===== config.mk =====
export PLATFORM = asap7
export DESIGN_NAME = hack_mem_arbiter
export DESIGN_NICKNAME = d
export VERILOG_FILES = /design/src/rtl/hack_mem_arbiter.sv
export SDC_FILE = /design/constraint.sdc
export NUM_CORES = 1
export LEC_CHECK = 0
export BUFFER_PORTS_ARGS = -buffer_cell BUFx4_ASAP7_75t_R
export CORE_UTILIZATION = 54
export CORNER = TC
export CTS_CLUSTER_DIAMETER = 8
export DETAILED_ROUTE_END_ITERATION = 6
export GPL_ROUTABILITY_DRIVEN = 0
export GPL_TIMING_DRIVEN = 0
export PLACE_DENSITY = 0.94
export RECOVER_POWER = 50
export SLEW_MARGIN = 20
export SYNTH_ARGS = -nofsm -noshare
export SYNTH_HDL_FRONTEND = slang
export SYNTH_SLANG_ARGS = --single-unit

===== constraint.sdc =====
# times in ps, capacitances in fF
create_clock -name clk -period 560 [get_ports clk]
set_input_delay 28 -clock clk [delete_from_list [all_inputs] [get_ports clk]]
set_output_delay 28 -clock clk [all_outputs]
set_load 1 [all_outputs]

===== src/rtl/hack_mem_arbiter.sv =====
// Hack data-memory arbiter: shares one synchronous RAM between the CPU data port
// and video scan-out, and decodes the keyboard register and out-of-range CPU accesses.
module hack_mem_arbiter #(
    parameter int RD_LAT = 1
) (
    input  logic        clk,
    input  logic        reset,
    input  logic        cpu_req_i,
    input  logic        cpu_we_i,
    input  logic [14:0] cpu_addr_i,
    input  logic [15:0] cpu_wdata_i,
    output logic        cpu_ack_o,
    output logic [15:0] cpu_rdata_o,
    input  logic        vid_req_i,
    input  logic        vid_urgent_i,
    input  logic [12:0] vid_addr_i,
    output logic        vid_ack_o,
    output logic [15:0] vid_rdata_o,
    input  logic [15:0] kbd_i,
    output logic        ram_en_o,
    output logic        ram_we_o,
    output logic [14:0] ram_addr_o,
    output logic [15:0] ram_wdata_o,
    input  logic [15:0] ram_rdata_i
);

    typedef enum logic [1:0] {IDLE, ISSUE, WAIT, DONE} state_t;

    localparam logic        GNT_CPU  = 1'b0;
    localparam logic        GNT_VID  = 1'b1;
    localparam logic [14:0] KBD_ADDR = 15'h6000;

    state_t      state_q, state_d;
    logic        last_q, last_d;
    logic        gnt_q, gnt_d;
    logic        wr_q, wr_d;
    logic [1:0]  wait_q, wait_d;
    logic        ram_en_q, ram_en_d;
    logic        ram_we_q, ram_we_d;
    logic [14:0] ram_addr_q, ram_addr_d;
    logic [15:0] ram_wdata_q, ram_wdata_d;
    logic [15:0] cpu_rdata_q, cpu_rdata_d;
    logic [15:0] vid_rdata_q, vid_rdata_d;
    logic        vid_wins;

    // Urgent video always wins; otherwise alternate away from the last grant.
    assign vid_wins = vid_req_i & (vid_urgent_i | ~cpu_req_i | (last_q == GNT_CPU));

    always_comb begin
        state_d     = state_q;
        last_d      = last_q;
        gnt_d       = gnt_q;
        wr_d        = wr_q;
        wait_d      = wait_q;
        ram_en_d    = 1'b0;
        ram_we_d    = 1'b0;
        ram_addr_d  = ram_addr_q;
        ram_wdata_d = ram_wdata_q;
        cpu_rdata_d = cpu_rdata_q;
        vid_rdata_d = vid_rdata_q;
        case (state_q)
            IDLE: begin
                if (vid_wins) begin
                    gnt_d      = GNT_VID;
                    last_d     = GNT_VID;
                    wr_d       = 1'b0;
                    ram_en_d   = 1'b1;
                    ram_addr_d = {2'b10, vid_addr_i};
                    state_d    = ISSUE;
                end else if (cpu_req_i) begin
                    gnt_d  = GNT_CPU;
                    last_d = GNT_CPU;
                    wr_d   = cpu_we_i;
                    if (cpu_addr_i < KBD_ADDR) begin
                        ram_en_d   = 1'b1;
                        ram_we_d   = cpu_we_i;
                        ram_addr_d = cpu_addr_i;
                        state_d    = ISSUE;
                        if (cpu_we_i) begin
                            ram_wdata_d = cpu_wdata_i;
                            cpu_rdata_d = '0;
                        end
                    end else begin
                        cpu_rdata_d = (cpu_addr_i == KBD_ADDR && !cpu_we_i) ? kbd_i : '0;
                        state_d     = DONE;
                    end
                end
            end
            ISSUE: begin
                if (wr_q) begin
                    state_d = DONE;
                end else begin
                    wait_d  = 2'(RD_LAT - 1);
                    state_d = WAIT;
                end
            end
            // Read data becomes valid RD_LAT cycles after the ISSUE edge; capture on the last one.
            WAIT: begin
                if (wait_q == 2'd0) begin
                    if (gnt_q == GNT_VID) vid_rdata_d = ram_rdata_i;
                    else                  cpu_rdata_d = ram_rdata_i;
                    state_d = DONE;
                end else begin
                    wait_d = wait_q - 2'd1;
                end
            end
            DONE:    state_d = IDLE;
            default: state_d = IDLE;
        endcase
    end

    always_ff @(posedge clk or posedge reset) begin
        if (reset) begin
            state_q     <= IDLE;
            last_q      <= GNT_VID;
            gnt_q       <= GNT_CPU;
            wr_q        <= 1'b0;
            wait_q      <= '0;
            ram_en_q    <= 1'b0;
            ram_we_q    <= 1'b0;
            ram_addr_q  <= '0;
            ram_wdata_q <= '0;
            cpu_rdata_q <= '0;
            vid_rdata_q <= '0;
        end else begin
            state_q     <= state_d;
            last_q      <= last_d;
            gnt_q       <= gnt_d;
            wr_q        <= wr_d;
            wait_q      <= wait_d;
            ram_en_q    <= ram_en_d;
            ram_we_q    <= ram_we_d;
            ram_addr_q  <= ram_addr_d;
            ram_wdata_q <= ram_wdata_d;
            cpu_rdata_q <= cpu_rdata_d;
            vid_rdata_q <= vid_rdata_d;
        end
    end

    assign cpu_ack_o   = (state_q == DONE) && (gnt_q == GNT_CPU);
    assign vid_ack_o   = (state_q == DONE) && (gnt_q == GNT_VID);
    assign cpu_rdata_o = cpu_rdata_q;
    assign vid_rdata_o = vid_rdata_q;
    assign ram_en_o    = ram_en_q;
    assign ram_we_o    = ram_we_q;
    assign ram_addr_o  = ram_addr_q;
    assign ram_wdata_o = ram_wdata_q;

endmodule

==> results of run 1 <==
power by group:
part	switching, mW	internal [mW]
clock	0.0581	0.0344
combinational	0.181	0.263
sequential	0.0440	0.268
total	0.283	0.566
layer usage:
| metal | GRT usage, % | vias up | wire (um) |
|---|---|---|---|
| M4 | 5.55 | 88 | 195 |
| M3 | 23.3 | 389 | 637 |
| M7 | 0 | - | 0 |
| M2 | 23.1 | 2316 | 393 |
| M1 | - | 1682 | - |
| M6 | 0 | 0 | 0 |
| M5 | 4.85 | 0 | 84 |
logic make-up after synthesis:
| kind of cell | Yosys count | share of synthesized area, % |
|---|---|---|
| other | 1 | 0.0832 |
| AND/OR/NAND/NOR | 73 | 13.1 |
| flip-flops | 72 | 51.9 |
| buffers and inverters | 110 | 10.7 |
| AO/OA/AOI/OAI | 111 | 24.3 |
synthesized netlist by cell type, types with 4 or more instances:
master	instances
DFFASRHQNx1	72
NAND2x1	32
OA21x2	51
AO221x1	16
OR3x1	4
AND3x1	4
AOI21x1	15
INVx1	90
AND2x2	4
OA211x2	14
OR2x2	19
BUFx2	14
AO21x1	7
state kept, by name (all words and copies together) (netlist names), 2 cells and up:
register	cells
cpu_rdata_o	16
ram_addr_o	15
ram_wdata_o	16
state_q	2
vid_rdata_o	16
wait_q	2
what timing repair did:
item / in CTS / in global routing
gates resized for setup: 0 / 0
hold buffers: 42 / 12
endpoints found under the hold margin: 73 / 14
area by class of cell:
class | count | area [um^2] | share of cell area (%)
flip-flops and latches | 72 | 27.3 | 34.8
plain buffers | 17 | 1.46 | 1.86
repair buffers | 203 | 19.1 | 24.4
inverters | 93 | 4.14 | 5.28
clock buffers | 11 | 1.04 | 1.32
tie cells | 72 | 3.15 | 4.02
multi-input cells | 184 | 19.6 | 25.0
well taps | 72 | 2.10 | 2.68
clock inverters | 5 | 0.467 | 0.595
worst min-delay path by stage:
stage	to	slack [ps]	cells past startpoint
CTS	vid_rdata_o[7]	0.08	3
global placement	ram_addr_o[14]	57	1
detailed placement	ram_addr_o[11]	59	1
global route	ram_addr_o[5]	0.4	4
floorplan	vid_rdata_o[0]	39	1
finish	ram_addr_o[4]	3	4
worst max-delay path, delay by kind of cell, from the launching register on:
family	cells	cell delay, ps
buffers and inverters	2	68
DFF	1	82
AOI/OAI and AO/OA	2	56
and+or+nand+nor	2	84
through the flow:
stage                     worst slack, ps  hold WS [ps]  utilization [%]  total power, mW
after floorplan                       257          38.7                -            0.579
after CTS                             254        0.0809             81.4            0.850
final                                 252          2.84             82.1            0.849
after detailed placement              263          58.7             76.6            0.754
after global routing                  242         0.436             82.1            0.879
after global placement                172          57.4             76.3            0.744
==> results.json, run 1 <==
{
  "slew_headroom_pct": 3.68,
  "finalCritPeriodShare_pct": 55.0,
  "grt_pass1_wl_um": 2060,
  "yosysTopAreaCell": "DFFASRHQNx1",
  "hold_class": "primary input to flip-flop",
  "placedCellCount": 659,
  "rrSetupSlack_ps": 252,
  "rsz0062_at_grt": "false",
  "tns_ps": 0,
  "syn_to_final_growth_pct": 49.1,
  "boundaryPins": 149,
  "worstMarginPinSlew_ps": 308,
  "die_area_um2": 141,
  "final_cells": 729,
  "power_leakage_nw": 58.5,
  "synthArstFlopShare_pct": 100,
  "clk_latency_ps": 66,
  "crit_path_end_kind": "flip-flop",
  "wl_um": 1310,
  "yosysUniqueCellTypes": 31,
  "path_cells": "INVx1 -> NAND2x1 -> AND5x2 -> BUFx2 -> AO221x1 -> OA21x2",
  "cts_root_buffer": "BUFx2",
  "finalHoldViolations": 0,
  "grt_max_degree": 39,
  "postCtsSetupBuffers": 0,
  "core-area_um2": 95.5,
  "fill_cells": 423,
  "endpoint": "cpu_rdata_o[1]",
  "crit_slowest_cell": "DFFASRHQNx1",
  "num_vias": 4475,
  "worstPathMaxFanout": 10,
  "viasPerCell": 6.14,
  "synth_seq_cells": 72,
  "layout_commonest_cell": "BUFx4",
  "final_cell_mix": "148 x BUFx4, 90 x INVx1, 78 x BUFx2, 72 x DFFASRHQNx1, 72 x TIEHIx1",
  "nets": 734,
  "finalSetupViolCount": 0,
  "max-cap-violations": 0,
  "skew_ps": 6.86,
  "row_count": 36,
  "cpPeakStageDelay_ps": 82,
  "dp_hpwl_um": 995,
  "start_util_pct": 55.0,
  "min_from": "cpu_addr_i[4]",
  "synth_area_per_cell_um2": 0.143,
  "fp.dieH_um": 11.9,
  "ys.flop_type": "DFFASRHQNx1",
  "synth_top_area_share_pct": 51.9,
  "stdcell_area_um2": 78.4,
  "dpl_cell_area_um2": 73.2,
  "critPathLaunch": "state_q[1]",
  "grt_overflow": 0,
  "startpoint_type": "flip-flop",
  "htree_levels": 3,
  "synthesis.area_um2": 52.6,
  "vdd_drop_max_mv": 3.85,
  "fmax_mhz": 3250,
  "seq_area_frac_synth_pct": 51.9,
  "layout-drive-gt1-share_pct": 50.7,
  "synth_warnings": 1,
  "cts_buffers": 9,
  "critical_path_class": "flip-flop to flip-flop",
  "clk_path_buf_depth": 2,
  "synthCells": 367,
  "pwr_density_cell_nw_per_um2": 10800,
  "r2r-start": "state_q[1]",
  "fp.dieW_um": 11.9,
  "grt_pass1_vias": 4409,
  "ff2ff_path_depth": 6,
  "drv_slew": 0,
  "port_buffers": 148,
  "cts.sink_count": 72,
  "rr_endpoint": "cpu_rdata_o[1]",
  "cts.clk_slew.worst_paths_ps": 39,
  "post-route-drc-count": 0,
  "wire_per_inst_um": 1.80,
  "drt_pass1_iterations": 4,
  "grt_usage_pct": 11.5,
  "tritoncts": "built",
  "drt-initial-drc-count": 120,
  "crit_required_ps": 610,
  "min_period_ps": 308,
  "crit_arrival_ps": 357,
  "status": "complete, no violations",
  "synth.top_cells.by_area": "DFFASRHQNx1 52%, OA21x2 9.9%, INVx1 7.5%",
  "final_antenna_net_count": 0,
  "diodes": 0
}
(Power assumes the default switching activity.)
==> run 2, diff against run 1 <==
--- a/config.mk
+++ b/config.mk
@@ -6,13 +6,13 @@
 export NUM_CORES = 1
 export LEC_CHECK = 0
 export BUFFER_PORTS_ARGS = -buffer_cell BUFx4_ASAP7_75t_R
-export CORE_UTILIZATION = 54
+export CORE_UTILIZATION = 46
 export CORNER = TC
 export CTS_CLUSTER_DIAMETER = 8
 export DETAILED_ROUTE_END_ITERATION = 6
 export GPL_ROUTABILITY_DRIVEN = 0
 export GPL_TIMING_DRIVEN = 0
-export PLACE_DENSITY = 0.94
+export PLACE_DENSITY = 0.86
 export RECOVER_POWER = 50
 export SLEW_MARGIN = 20
 export SYNTH_ARGS = -nofsm -noshare
==> constraint.sdc (replaced) <==
# times in ps, capacitances in fF
create_clock -name clk -period 260 [get_ports clk]
set_input_delay 13 -clock clk [delete_from_list [all_inputs] [get_ports clk]]
set_output_delay 13 -clock clk [all_outputs]
set_load 1 [all_outputs]
==> results.json, run 2 (synthesis results as in run 1) <==
{
  "core-area_um2": 112,
  "diodes": 0,
  "viasPerCell": 6.10,
  "tritoncts": "built",
  "fill_cells": 477,
  "critPathLaunch": "state_q[1]",
  "htree_levels": 3,
  "placedCellCount": 664,
  "fmax_mhz": 3680,
  "crit_path_end_kind": "flip-flop",
  "grt_usage_pct": 11.2,
  "finalPower_mw": 1.97,
  "grt_pass1_wl_um": 2330,
  "vdd_drop_max_mv": 12.1,
  "wl_um": 1490,
  "die_area_um2": 161,
  "finalCritPeriodShare_pct": 105,
  "worstPathMaxFanout": 10,
  "r2r-start": "state_q[1]",
  "cts.clk_slew.worst_paths_ps": 23,
  "max-cap-violations": 0,
  "drt_pass1_iterations": 4,
  "layout-drive-gt1-share_pct": 57.0,
  "drv_slew": 73,
  "finalSetupViolCount": 39,
  "grt_max_degree": 73,
  "violations": "slew limit, setup timing",
  "post-route-util_pct": 75.9,
  "status": "complete, but fails checks",
  "crit_arrival_ps": 317,
  "pre_cts_slack_ps": -25.3,
  "clk_path_buf_depth": 2,
  "wire_per_inst_um": 1.87,
  "row_count": 39,
  "worstMarginPinSlew_ps": 343,
  "start_util_pct": 46.9,
  "syn_to_final_growth_pct": 61.7,
  "pwr_density_cell_nw_per_um2": 23200,
  "final_cell_mix": "155 x BUFx4, 99 x BUFx2, 88 x INVx1, 72 x DFFASRHQNx1, 72 x TIEHIx1",
  "rsz0062_at_grt": "true",
  "final_cells": 795,
  "finalHoldViolations": 0,
  "fin_ws_ps": -11.7,
  "grt_pass1_vias": 4670,
  "startpoint_type": "flip-flop",
  "min_period_ps": 272,
  "drt-initial-drc-count": 144,
  "min_from": "cpu_addr_i[7]",
  "nets": 794,
  "crit_required_ps": 305,
  "grt_overflow": 0,
  "cts_buffers": 9,
  "clk_latency_ps": 62,
  "fp.dieH_um": 12.7,
  "post-route-drc-count": 0,
  "slew_headroom_pct": -7.20,
  "layout_commonest_cell": "BUFx4",
  "skew_ps": 3.87,
  "cts_root_buffer": "BUFx4",
  "cts.sink_count": 72,
  "num_vias": 4852,
  "dp_hpwl_um": 978,
  "port_buffers": 148,
  "hold_class": "primary input to flip-flop",
  "fp.dieW_um": 12.7,
  "boundaryPins": 149,
  "power_leakage_nw": 67.7,
  "critical_path_class": "flip-flop to flip-flop",
  "final_antenna_net_count": 0
}
[run 2: cell count changes in the layout (fill, tap and decap cells not counted), moves of 2 or more]
cell,before,now
BUFx4,148,155
BUFx6f,0,9
NAND2x1,32,21
BUFx4f,0,5
BUFx3,2,21
BUFx2,78,99
NAND2x2,1,12
INVx1,90,88
[run 2: power breakdown]
group | leakage, nW | switching, mW | internal (mW)
registers | 13.1 | 0.103 | 0.580
clock network | 2.05 | 0.118 | 0.101
logic | 52.5 | 0.427 | 0.645
[run 2: repair_timing]
item,in CTS,in global routing
pin swaps,7,4
endpoints found under the setup margin,50,51
setup buffers,13,6
resized for setup,25,18
hold endpoints to repair,64,2
hold buffers,93,1
cloned,1,2
[run 2: worst paths after layout]
check,endpoint,slack (ps),cells after the start
worst max-delay path,cpu_rdata_o[1],-12,6
worst min-delay path,ram_addr_o[7],3,4
worst max register to register,cpu_rdata_o[1],-12,6
worst min register to register,ram_addr_o[6],57,1
max in group asynchronous,last_q,90,3
min in group asynchronous,ram_addr_o[0],39,3
[run 2: through the flow]
step / hold slack [ps] / setup TNS [ps] / instance area, um^2
floorplan: 23.7 / -29.6 / 55.8
global placement: 48.6 / -620 / 73.1
detailed placement: 48.8 / -786 / 73.1
CTS: 2.66 / -73.0 / 83.5
global route: 1.27 / -458 / 85.0
finish: 3.19 / -194 / 85.0
[run 2: area by class of cell]
cell class	instances	area, um^2	area share [%]
sequential	72	27.3	32.1
timing repair buffer	264	24.1	28.4
multi-input combinational	184	20.3	23.9
inverter	93	4.21	4.96
tie	72	3.15	3.71
tap	78	2.27	2.68
buffer	16	1.92	2.26
clock buffer	12	1.37	1.61
clock inverter	4	0.321	0.377
[run 2: worst max-delay path, stage by stage (launching register included)]
cell,delay (ps)
DFFASRHQNx1,82
INVx2,23
NAND2x2,22
AND5x2,45
BUFx6f,28
AO221x1,28
OA21x2,23
[run 2: metal layers]
| layer | global-route usage (%) | wire length [um] | vias up |
|---|---|---|---|
| M6 | 0 | 0 | 0 |
| M4 | 4.91 | 197 | 86 |
| M1 | - | - | 1802 |
| M5 | 4.54 | 73 | 4 |
| M2 | 23.8 | 492 | 2580 |
| M3 | 21.9 | 725 | 380 |
| M7 | 0 | 0 | - |
